File: src/rtl/shift_seq_pkg.sv
// Shared types and helpers for the shift frame sequencer.
package shift_seq_pkg;

  typedef enum logic [1:0] {
    IDLE  = 2'd0,
    SHIFT = 2'd1,
    DONE  = 2'd2
  } state_t;

  localparam logic DIR_LEFT  = 1'b0;
  localparam logic DIR_RIGHT = 1'b1;

  // A zero or oversized length asks for a full-width frame.
  function automatic int unsigned eff_len(input int unsigned len, input int unsigned width);
    return ((len == 0) || (len > width)) ? width : len;
  endfunction

endpackage

File: src/rtl/shift_core.sv
// Loadable bidirectional shift register with serial in and async active-low clear.
module shift_core
  import shift_seq_pkg::*;
#(
  parameter int WIDTH = 8
) (
  input  logic             clk,
  input  logic             rst,
  input  logic             load,
  input  logic [WIDTH-1:0] load_data,
  input  logic             shift_en,
  input  logic             dir,
  input  logic             ser_in,
  output logic [WIDTH-1:0] q
);

  // Load wins over shift so a new frame always starts from the host word.
  always_ff @(posedge clk or negedge rst) begin
    if (!rst) begin
      q <= '0;
    end else if (load) begin
      q <= load_data;
    end else if (shift_en) begin
      if (dir == DIR_RIGHT) begin
        q <= {ser_in, q[WIDTH-1:1]};
      end else begin
        q <= {q[WIDTH-2:0], ser_in};
      end
    end
  end

endmodule

File: src/rtl/shift_seq_ctrl.sv
// Frame sequencer: request handshake, serial shift of a loaded word, response handshake.
// Optional abort input/aborted pulse enabled by defining SHIFT_SEQ_CTRL_ABORT_EN.
module shift_seq_ctrl
  import shift_seq_pkg::*;
#(
  parameter  int WIDTH = 8,
  localparam int CNT_W = $clog2(WIDTH + 1)
) (
  input  logic             clk,
  input  logic             rst,
  input  logic             req_valid,
  output logic             req_ready,
  input  logic             req_dir,
  input  logic [CNT_W-1:0] req_len,
  input  logic [WIDTH-1:0] req_data,
  input  logic             stall,
  input  logic             ser_in,
  output logic             ser_out,
  output logic             shift_active,
  output logic             resp_valid,
  input  logic             resp_ready,
`ifdef SHIFT_SEQ_CTRL_ABORT_EN
  input  logic             abort,
  output logic             aborted,
`endif
  output logic [WIDTH-1:0] resp_data
);

  state_t           state;
  logic             dir;
  logic [CNT_W-1:0] cnt;
  logic             ready_q;
  logic             resp_valid_q;
  logic [WIDTH-1:0] resp_data_q;
  logic [WIDTH-1:0] sr;
  logic             accept;
  logic             shift_go;
  logic [CNT_W-1:0] req_cnt;
`ifdef SHIFT_SEQ_CTRL_ABORT_EN
  logic             aborted_q;
`endif

  assign accept   = (state == IDLE) && req_valid && ready_q;
  assign req_cnt  = CNT_W'(eff_len(32'(req_len), WIDTH));
`ifdef SHIFT_SEQ_CTRL_ABORT_EN
  assign shift_go = (state == SHIFT) && !stall && !abort;
`else
  assign shift_go = (state == SHIFT) && !stall;
`endif

  shift_core #(
    .WIDTH(WIDTH)
  ) u_core (
    .clk      (clk),
    .rst      (rst),
    .load     (accept),
    .load_data(req_data),
    .shift_en (shift_go),
    .dir      (dir),
    .ser_in   (ser_in),
    .q        (sr)
  );

  // The response is registered one edge after entering DONE, giving L+1 edges of latency.
  always_ff @(posedge clk or negedge rst) begin
    if (!rst) begin
      state        <= IDLE;
      dir          <= DIR_LEFT;
      cnt          <= '0;
      ready_q      <= 1'b0;
      resp_valid_q <= 1'b0;
      resp_data_q  <= '0;
`ifdef SHIFT_SEQ_CTRL_ABORT_EN
      aborted_q    <= 1'b0;
`endif
    end else begin
`ifdef SHIFT_SEQ_CTRL_ABORT_EN
      aborted_q <= 1'b0;
`endif
      case (state)
        IDLE: begin
          ready_q <= 1'b1;
          if (accept) begin
            ready_q <= 1'b0;
            dir     <= req_dir;
            cnt     <= req_cnt;
            state   <= SHIFT;
          end
        end
        SHIFT: begin
`ifdef SHIFT_SEQ_CTRL_ABORT_EN
          if (abort) begin
            cnt       <= '0;
            ready_q   <= 1'b1;
            aborted_q <= 1'b1;
            state     <= IDLE;
          end else
`endif
          if (!stall) begin
            cnt <= cnt - CNT_W'(1);
            if (cnt == CNT_W'(1)) begin
              state <= DONE;
            end
          end
        end
        DONE: begin
          if (!resp_valid_q) begin
            resp_valid_q <= 1'b1;
            resp_data_q  <= sr;
          end else if (resp_ready) begin
            resp_valid_q <= 1'b0;
            resp_data_q  <= '0;
            ready_q      <= 1'b1;
            state        <= IDLE;
          end
        end
        default: begin
          state   <= IDLE;
          ready_q <= 1'b0;
        end
      endcase
    end
  end

  assign req_ready    = ready_q;
  assign resp_valid   = resp_valid_q;
  assign resp_data    = resp_data_q;
  assign shift_active = shift_go;
  assign ser_out      = (state == SHIFT) ? ((dir == DIR_RIGHT) ? sr[0] : sr[WIDTH-1]) : 1'b0;
`ifdef SHIFT_SEQ_CTRL_ABORT_EN
  assign aborted      = aborted_q;
`endif

endmodule

File: config.mk
export PLATFORM = asap7
export DESIGN_NAME = shift_seq_ctrl
export DESIGN_NICKNAME = d
export VERILOG_FILES = /design/src/rtl/shift_seq_pkg.sv /design/src/rtl/shift_core.sv /design/src/rtl/shift_seq_ctrl.sv
export SDC_FILE = /design/constraint.sdc
export NUM_CORES = 1
export LEC_CHECK = 0
export BUFFER_PORTS_ARGS = -buffer_cell BUFx2_ASAP7_75t_R
export CAP_MARGIN = 40
export CORE_MARGIN = 2
export CORE_UTILIZATION = 60
export CORNER = BC
export DETAILED_ROUTE_END_ITERATION = 7
export PLACE_DENSITY_LB_ADDON = 0.3
export SLEW_MARGIN = 25
export SYNTH_ARGS = -nofsm -noshare
export SYNTH_HDL_FRONTEND = slang
export SYNTH_SLANG_ARGS = --single-unit
export TNS_END_PERCENT = 5
File: constraint.sdc
# times in ps, capacitances in fF
create_clock -name clk -period 330 [get_ports clk]
set_clock_uncertainty 20 [all_clocks]
set_input_delay 33 -clock clk [delete_from_list [all_inputs] [get_ports clk]]
set_output_delay 33 -clock clk [all_outputs]
set_load 3 [all_outputs]
==> Word level (Yosys, flattened, before mapping) <==
Index checks and enable logic that the tools add are counted.
{ "totals": {"out_inout_bits": 12, "inputBits": 19, "regBits": 25, "wordCells": 56} }
{ "op_classes": {"bitwise": 1, "addsub": 1, "n_lt_le_gt_ge": 1, "n_eq_ne": 9, "reduce_logical": 14, "muxes": 23} }
{ "op_table": {"columns": ["operator", "n"], "rows": [
  ["two-way mux 8 bit", 5],
  ["two-way mux 4 bit", 3],
  ["two-way mux 2 bit", 5],
  ["inequality test 2 bit (second input constant)", 5],
  ["one-hot mux 4 bit (2 select lines)", 1],
  ["two-way mux 1 bit", 7],
  ["one-hot mux 2 bit (3 select lines)", 1],
  ["AND reduction 3 bit", 2],
  ["AND reduction 5 bit", 1],
  ["equality test 4 x 1 -> 1 bit (second input constant)", 1],
  ["> comparator 4 bit (second input constant)", 1],
  ["logical NOT 4 bit", 1],
  ["AND reduction 2 bit", 2],
  ["nonzero test 2 bit", 2],
  ["subtractor 4 x 1 -> 4 bit (second input constant)", 1],
  ["logical AND 1 bit", 3],
  ["one-hot mux 1 bit (3 select lines)", 1],
  ["equality test 2 x 1 -> 1 bit (second input constant)", 1],
  ["equality test 2 bit (second input constant)", 1],
  ["logical NOT 2 bit", 1],
  ["inequality test 2 x 1 -> 1 bit (second input constant)", 1],
  ["logical NOT 1 bit", 1],
  ["logical OR 1 bit", 1],
  ["NOT 1 bit", 1]
]} }

==> Depth between registers and ports, before layout <==
Gate-level depths: netlist of the first run.
{ "depth": {"depth_word": 5, "depth_mapped": 6, "mapped_depth_nobuf": 4} }

==> Hierarchy <==
From an unflattened synthesis of the first run, not the netlist that was laid out.
{ "hier_totals": {"cells_unflattened": 160, "area_unflattened_um2": 21.855} }
{ "by_module_without_submodules": {"columns": ["module", "area_per_inst_um2", "cells_per_inst", "seq_area_each_um2", "instances"], "rows": [
  ["shift_seq_ctrl", 13.501, 96, 6.444, 1],
  ["shift_core", 8.354, 64, 3.033, 1]
]} }

==> Least setup slack after synthesis of the first run <==
OpenSTA, ideal clock, no wires.
{ "synth_path": {"path_type": "register to register", "from": "register ready_q, in the netlist req_ready", "to": "register u_core.q[7]", "arrival_ps": 155.5, "slack_ps": 139.7, "stages_incl_launch_ff": 7, "path_buffers": 2, "period_less_slack_ps": 190.3, "setup_time_ps": 14.8, "t_required_ps": 295.2, "path_cell_list": "DFFASRHQNx1 > INVx3 > AND4x1 > BUFx3 > BUFx6f > AND2x2 > OA31x2"} }
{ "synth_via": {"elab_chain_cells": 2, "word_cells_on_any_way": 3, "classes_between": "mux: 1; reduce/logical: 2"} }
{ "synth_rtl": {"columns": ["element", "line", "source"], "rows": [
  ["start, declared", "shift_seq_ctrl.sv:32", "logic ready_q;"],
  ["start signal, assigned", "shift_seq_ctrl.sv:70", "ready_q <= 1'b0;"],
  ["start signal, assigned", "shift_seq_ctrl.sv:82", "ready_q <= 1'b1;"],
  ["start signal, assigned", "shift_seq_ctrl.sv:84", "ready_q <= 1'b0;"],
  ["logical AND 1 bit *", "shift_seq_ctrl.sv:43", "assign accept = (state == IDLE) && req_valid && ready_q;"],
  ["two-way mux 8 bit / nonzero test 2 bit (equally long branches)", null, null],
  ["end signal, assigned", "shift_core.sv:22", "q <= load_data;"],
  ["end signal, assigned", "shift_core.sv:25", "q <= {ser_in, q[WIDTH-1:1]};"],
  ["end signal, assigned", "shift_core.sv:27", "q <= {q[WIDTH-2:0], ser_in};"],
  ["end, declared", "shift_core.sv:14", "output logic [WIDTH-1:0] q"]
]} }
Mark *: on every way between the ends. The rest lies on a longest branch, timed or not.
A chain may end at the register's enable or synchronous reset.

==> Worst setup path in the final report of the first run <==
{ "layout_path": {"from": "register state[0]", "to": "output shift_active"} }
{ "layout_via": {"elab_chain_cells": 2} }
{ "layout_rtl": {"columns": ["element", "line", "source"], "rows": [
  ["start, declared", "shift_seq_ctrl.sv:29", "state_t state;"],
  ["start signal, assigned", "shift_seq_ctrl.sv:67", "state <= IDLE;"],
  ["start signal, assigned", "shift_seq_ctrl.sv:87", "state <= SHIFT;"],
  ["start signal, assigned", "shift_seq_ctrl.sv:102", "state <= DONE;"],
  ["equality test 2 x 1 -> 1 bit", "shift_seq_ctrl.sv:48", "assign shift_go = (state == SHIFT) && !stall;"],
  ["logical AND 1 bit", "shift_seq_ctrl.sv:48", null],
  ["end, declared", "shift_seq_ctrl.sv:19", "output logic shift_active,"]
]} }
No other way between the ends.

==> results of run 1 <==
[final timing paths]
kind,end,cells after the start,slack [ps]
hold reg to reg,resp_data[7],1,19
setup / recovery,shift_active,3,59
max in group asynchronous,resp_data[0],3,264
setup reg to reg,u_core.q[7],3,81
min in group asynchronous,resp_data[7],3,7
hold / removal,u_core.q[7],3,2
[cell families after synthesis]
kind of cell           after synthesis  share of synthesized area [%]
AOI/OAI and AO/OA                   52                           27.2
and+or+nand+nor                     47                           19.7
other                                1                          0.195
buffers and inverters               39                           10.6
DFF                                 25                           42.3
[power by group through the flow]
stage	Clock [µW]	Combinational [µW]	Sequential, µW
2_1_floorplan	0	329	240
3_3_place_gp	0	349	263
3_5_place_dp	0	353	266
4_1_cts	50.4	357	262
5_1_grt	53.0	371	267
6_report	49.4	356	263
[cell type report]
type                            count  area (µm²)  share of cell area, %
Timing Repair Buffer               35        2.55                   9.63
Tie cell                           25        1.09                   4.13
Inverter                           28        1.33                   5.01
Tap cell                           44        1.28                   4.84
Multi-Input combinational cell     99        10.5                   39.5
Sequential cell                    25        9.48                   35.8
Clock buffer                        4       0.292                   1.10
[synth_stat cells (2+ instances only)]
| cell type | instances | share of area [%] |
|---|---|---|
| OR3x1 | 9 | 3.5 |
| AOI22x1 | 2 | 1.3 |
| OR4x1 | 2 | 0.91 |
| NAND2x1 | 11 | 4.3 |
| BUFx3 | 2 | 0.78 |
| AND4x1 | 2 | 0.91 |
| AO22x1 | 2 | 1.2 |
| OR5x1 | 2 | 1.0 |
| BUFx6f | 3 | 2.0 |
| AO21x1 | 12 | 4.7 |
| OA21x2 | 16 | 7.3 |
| AND2x2 | 10 | 3.9 |
| INVx1 | 25 | 4.9 |
| OAI22x1 | 12 | 7.8 |
| DFFASRHQNx1 | 25 | 42 |
| OA211x2 | 3 | 1.6 |
| BUFx2 | 6 | 2.0 |
| AND5x1 | 6 | 3.1 |
| AND3x1 | 3 | 1.2 |
[layer usage]
metal	vias up	global-route usage (%)	share of wire, %
M3	127	11.7	51
M4	21	1.61	11
M2	918	12.5	34
M1	651	-	-
M5	0	1.99	4.4
M7	-	0	0
M6	0	0	0
[worst reg2reg max path: cells and delay by family (launching register included)]
family / cells / stage delay, ps
and+or+nand+nor: 2 / 100
DFF: 1 / 84
AOI/OAI and AO/OA: 1 / 32
[state kept, by name, indices dropped and copies added (netlist names)]
signal and count:
resp_data 8, u_core.q 8, cnt 4, state 2
dir 1, req_ready 1, resp_valid 1
[timing repair]
item	CTS	global route
gates resized for setup	0	0
endpoints found under the hold margin	27	0
hold buffers	5	0
[per-stage QoR]
stage	cell area [µm²]	hold WS (ps)	total power (µW)	utilization [%]	setup slack, ps
final	26.5	2.05	669	73.8	58.8
after global routing	26.5	0.0339	691	73.8	50.4
after CTS	26.5	1.21	669	73.8	59.1
after detailed placement	25.9	18.8	619	72.0	87.7
after global placement	25.9	18.6	612	72.0	91.8
after floorplan	23.4	-3.90	568	-	140
==> results.cfg, run 1 <==
[run_status]
status = finished, final reports clean

[route]
drtIter0Drc = 67
avgRoutedWirePerCell_um = 1.82
drt_pass1_iterations = 2
wl_m3_um = 240
drc_errors = 0
finalWirelength_um = 474
m2_length_um = 162
vias = 1717
ant_nets = 0
dr_wl_m4_um = 50
viasPerCell = 6.60

[pwr]
switching_power_uw = 280
p_seq_share_pct = 39.3
p_clk_share_pct = 7.4
p_per_area_nw_per_um2 = 25200
intPower_uw = 389
switching_share_pct = 41.8
peakVddDrop_mv = 6.14
p_comb_share_pct = 53.3
p_leak_uw = 0.0123

[setup_path]
cp_num_buf_inv = 2
slowest_stage = DFFASRHQNx1
cp_max_fo = 14
required_ps = 277
critPathLaunch = state[0]
crit_type = register to primary output
critical_path.max_stage_delay_ps = 73
r2r_start = state[1]
path_delay_family = flip-flops
worstPathCellList = INVx2 > AND3x1 > BUFx2
worstSetupEndpointType = primary output
startpoint_type = register
arrival_ps = 218

[floorplanning]
pin_count = 31
rows = 22
start_util_pct = 62.3
die-height_um = 10.1
die_area_um2 = 102
fp.dieW_um = 10.1
core-area_um2 = 35.9

[synth]
yosys_warnings = 1
synth_flop_cell = DFFASRHQNx1
syn_area_per_cell_um2 = 0.136
ys_seq_area_share_pct = 42.3
syn_inst = 164
synth_area_um2 = 22.4
async_flop_share_pct = 100
ys_ff_latch = 25
ys_types = 30

[place]
dp_hpwl_um = 369
io_buffers = 30
dp.cells = 251
routabilityCongestion = 0.532

[clocking]
postCtsSetupRepairBufs = 0
numCtsBuffers = 3
cts_tree = built
insertion_delay_ps = 36
cts-root-buf = BUFx2
htreeDepth = 1
path_clk_slew_ps = 29
cts.sink_count = 25
cts_max_path_buffers = 2

[grt]
overflow = 0
grt_pass1_wl_um = 754
grt_pass1_vias = 1554
grt_use_total_pct = 5.74
grt_max_degree = 26

[final_layout]
nFillCells = 194
drive_gt1_share_pct = 34.3
syn_to_final_growth_pct = 18.4
final_cells = 260
antenna_cells = 0
final_cell_mix = BUFx2 (39), INVx1 (25), DFFASRHQNx1 (25), TIEHIx1 (25), OA21x2 (16)
layout_commonest_cell = BUFx2
nets = 236

[timing]
final.setup.tns_ps = 0
max_freq_mhz = 3690
slew_headroom_pct = 68.9
hold_violations = 0
setup_viol = 0
period_needed_ps = 271
finalCritPeriodShare_pct = 82.2
drv_slew = 0
worst_pin_slew_ps = 99.6
rsz0062_at_grt = no

[min_path]
min_from = req_data[7]
hp-class = primary input to register

[run]
drv_cap = 0
Power figures use the tool's default switching activity.
==> run 2, diff against run 1 <==
--- a/config.mk
+++ b/config.mk
@@ -8,7 +8,7 @@
 export BUFFER_PORTS_ARGS = -buffer_cell BUFx2_ASAP7_75t_R
 export CAP_MARGIN = 40
 export CORE_MARGIN = 2
-export CORE_UTILIZATION = 60
+export CORE_UTILIZATION = 56
 export CORNER = BC
 export DETAILED_ROUTE_END_ITERATION = 7
 export PLACE_DENSITY_LB_ADDON = 0.3
==> constraint.sdc (replaced) <==
# times in ps, capacitances in fF
create_clock -name clk -period 270 [get_ports clk]
set_clock_uncertainty 20 [all_clocks]
set_input_delay 27 -clock clk [delete_from_list [all_inputs] [get_ports clk]]
set_output_delay 27 -clock clk [all_outputs]
set_load 3 [all_outputs]
==> results.cfg, run 2 (synthesis results as in run 1) <==
[run_status]
status = finished, final reports clean

[pwr]
p_per_area_nw_per_um2 = 30600
p_clk_share_pct = 7.6
p_seq_share_pct = 36.0
switching_share_pct = 42.0
total_power_uw = 832
p_leak_uw = 0.0129
peakVddDrop_mv = 8.78
p_comb_share_pct = 56.4
intPower_uw = 483
switching_power_uw = 350

[route]
drt_pass1_iterations = 2
vias = 1774
avgRoutedWirePerCell_um = 1.81
finalWirelength_um = 487
drc_errors = 0
ant_nets = 0
viasPerCell = 6.59
drtIter0Drc = 48

[floorplanning]
die-height_um = 10.3
rows = 22
pin_count = 31
start_util_pct = 60.1
die_area_um2 = 107
fp.dieW_um = 10.3
core-area_um2 = 37.2

[setup_path]
critical_path.max_stage_delay_ps = 77
cp_max_fo = 14
crit_cells = 2
regToRegSetupSlack_ps = 46
slowest_stage = DFFASRHQNx1
worstRegToRegCells = 3
worstPathCellList = AND3x1 > BUFx2
worstSetupEndpointType = primary output
reg2reg_to = u_core.q[2]
arrival_ps = 203
required_ps = 223
crit_type = register to primary output
cp_num_buf_inv = 1
path_delay_family = flip-flops
startpoint_type = register
r2r_start = state[1]

[final_layout]
nets = 245
regArea_um2 = 9.48
multi_input_area_um2 = 10.5
syn_to_final_growth_pct = 21.7
final_cell_mix = BUFx2 (43), INVx1 (25), DFFASRHQNx1 (25), TIEHIx1 (25), OA21x2 (16)
layout_commonest_cell = BUFx2
antenna_cells = 0
nFillCells = 202
drive_gt1_share_pct = 36.9

[grt]
overflow = 0
grt_pass1_vias = 1608
grt_max_degree = 26
grt_use_total_pct = 5.52
grt_pass1_wl_um = 787

[timing]
hold_violations = 0
max_freq_mhz = 3990
setup_viol = 0
fin_hold_ws_ps = 3.27
drv_slew = 0
slew_headroom_pct = 72.9
finalCritPeriodShare_pct = 92.8
period_needed_ps = 250
worst_pin_slew_ps = 86.9
final.setup.tns_ps = 0
rsz0062_at_grt = no

[place]
io_buffers = 30
routabilityCongestion = 0.551
dp_hpwl_um = 370

[min_path]
min_to = dir
hold_depth = 4
min_from = req_dir
hp-class = primary input to register

[clocking]
cts.sink_count = 25
cts_max_path_buffers = 2
cts_tree = built
htreeDepth = 1
path_clk_slew_ps = 31
cts-root-buf = BUFx2
numCtsBuffers = 3
cts_resized = 0
insertion_delay_ps = 38
hold_buffers = 10
postCtsSetupRepairBufs = 0

[run]
drv_cap = 0
run 2: cell types whose count changed in the layout (fill, tap and decap cells not counted), sizes merged:
cell,before,now
INV,28,29
BUF,39,47
run 2: worst max path at each step:
stage,start,endpoint
after floorplan,req_ready,u_core.q[7]
after global placement,state[1],u_core.q[4]
after CTS,state[1],shift_active
final,state[1],shift_active
after global routing,state[1],shift_active
after detailed placement,state[1],u_core.q[2]
run 2: routing by layer:
layer  vias up  GRT usage (%)  routed length (µm)
M2         955           12.9                 184
M6           0              0                   0
M7           -              0                   0
M4          18           2.01                  59
M1         669              -                   -
M3         132           10.3                 226
M5           0           1.64                  17
run 2: area by class of cell:
class                   count  share of cell area, %
well taps                  44                   4.71
clock inverters             1                  0.321
multi-input cells          99                   38.5
tie cells                  25                   4.01
repair buffers             44                   12.0
inverters                  28                   4.87
flip-flops and latches     25                   34.8
clock buffers               3                  0.803
run 2: power groups by stage:
stage               Sequential (µW)  Clock [µW]  Combinational, µW
floorplan                       293           0                402
global placement                302           0                459
detailed placement              304           0                464
CTS                             299        64.3                469
global route                    304        69.0                489
finish                          300        63.5                469
run 2: metrics by stage:
step | util (%) | cell area [µm²] | setup slack [ps] | std cells
floorplan | - | 23.4 | 79.7 | 188
global placement | 70.4 | 26.2 | 55.6 | 255
detailed placement | 70.4 | 26.2 | 50.3 | 255
CTS | 73.2 | 27.2 | 19.6 | 269
global route | 73.2 | 27.2 | 12.6 | 269
finish | 73.2 | 27.2 | 19.5 | 269
run 2: tightest hold or removal path, cell delays in order:
cell and delay, ps:
BUFx2 10, BUFx2 12, AND2x2 14, AO21x1 12
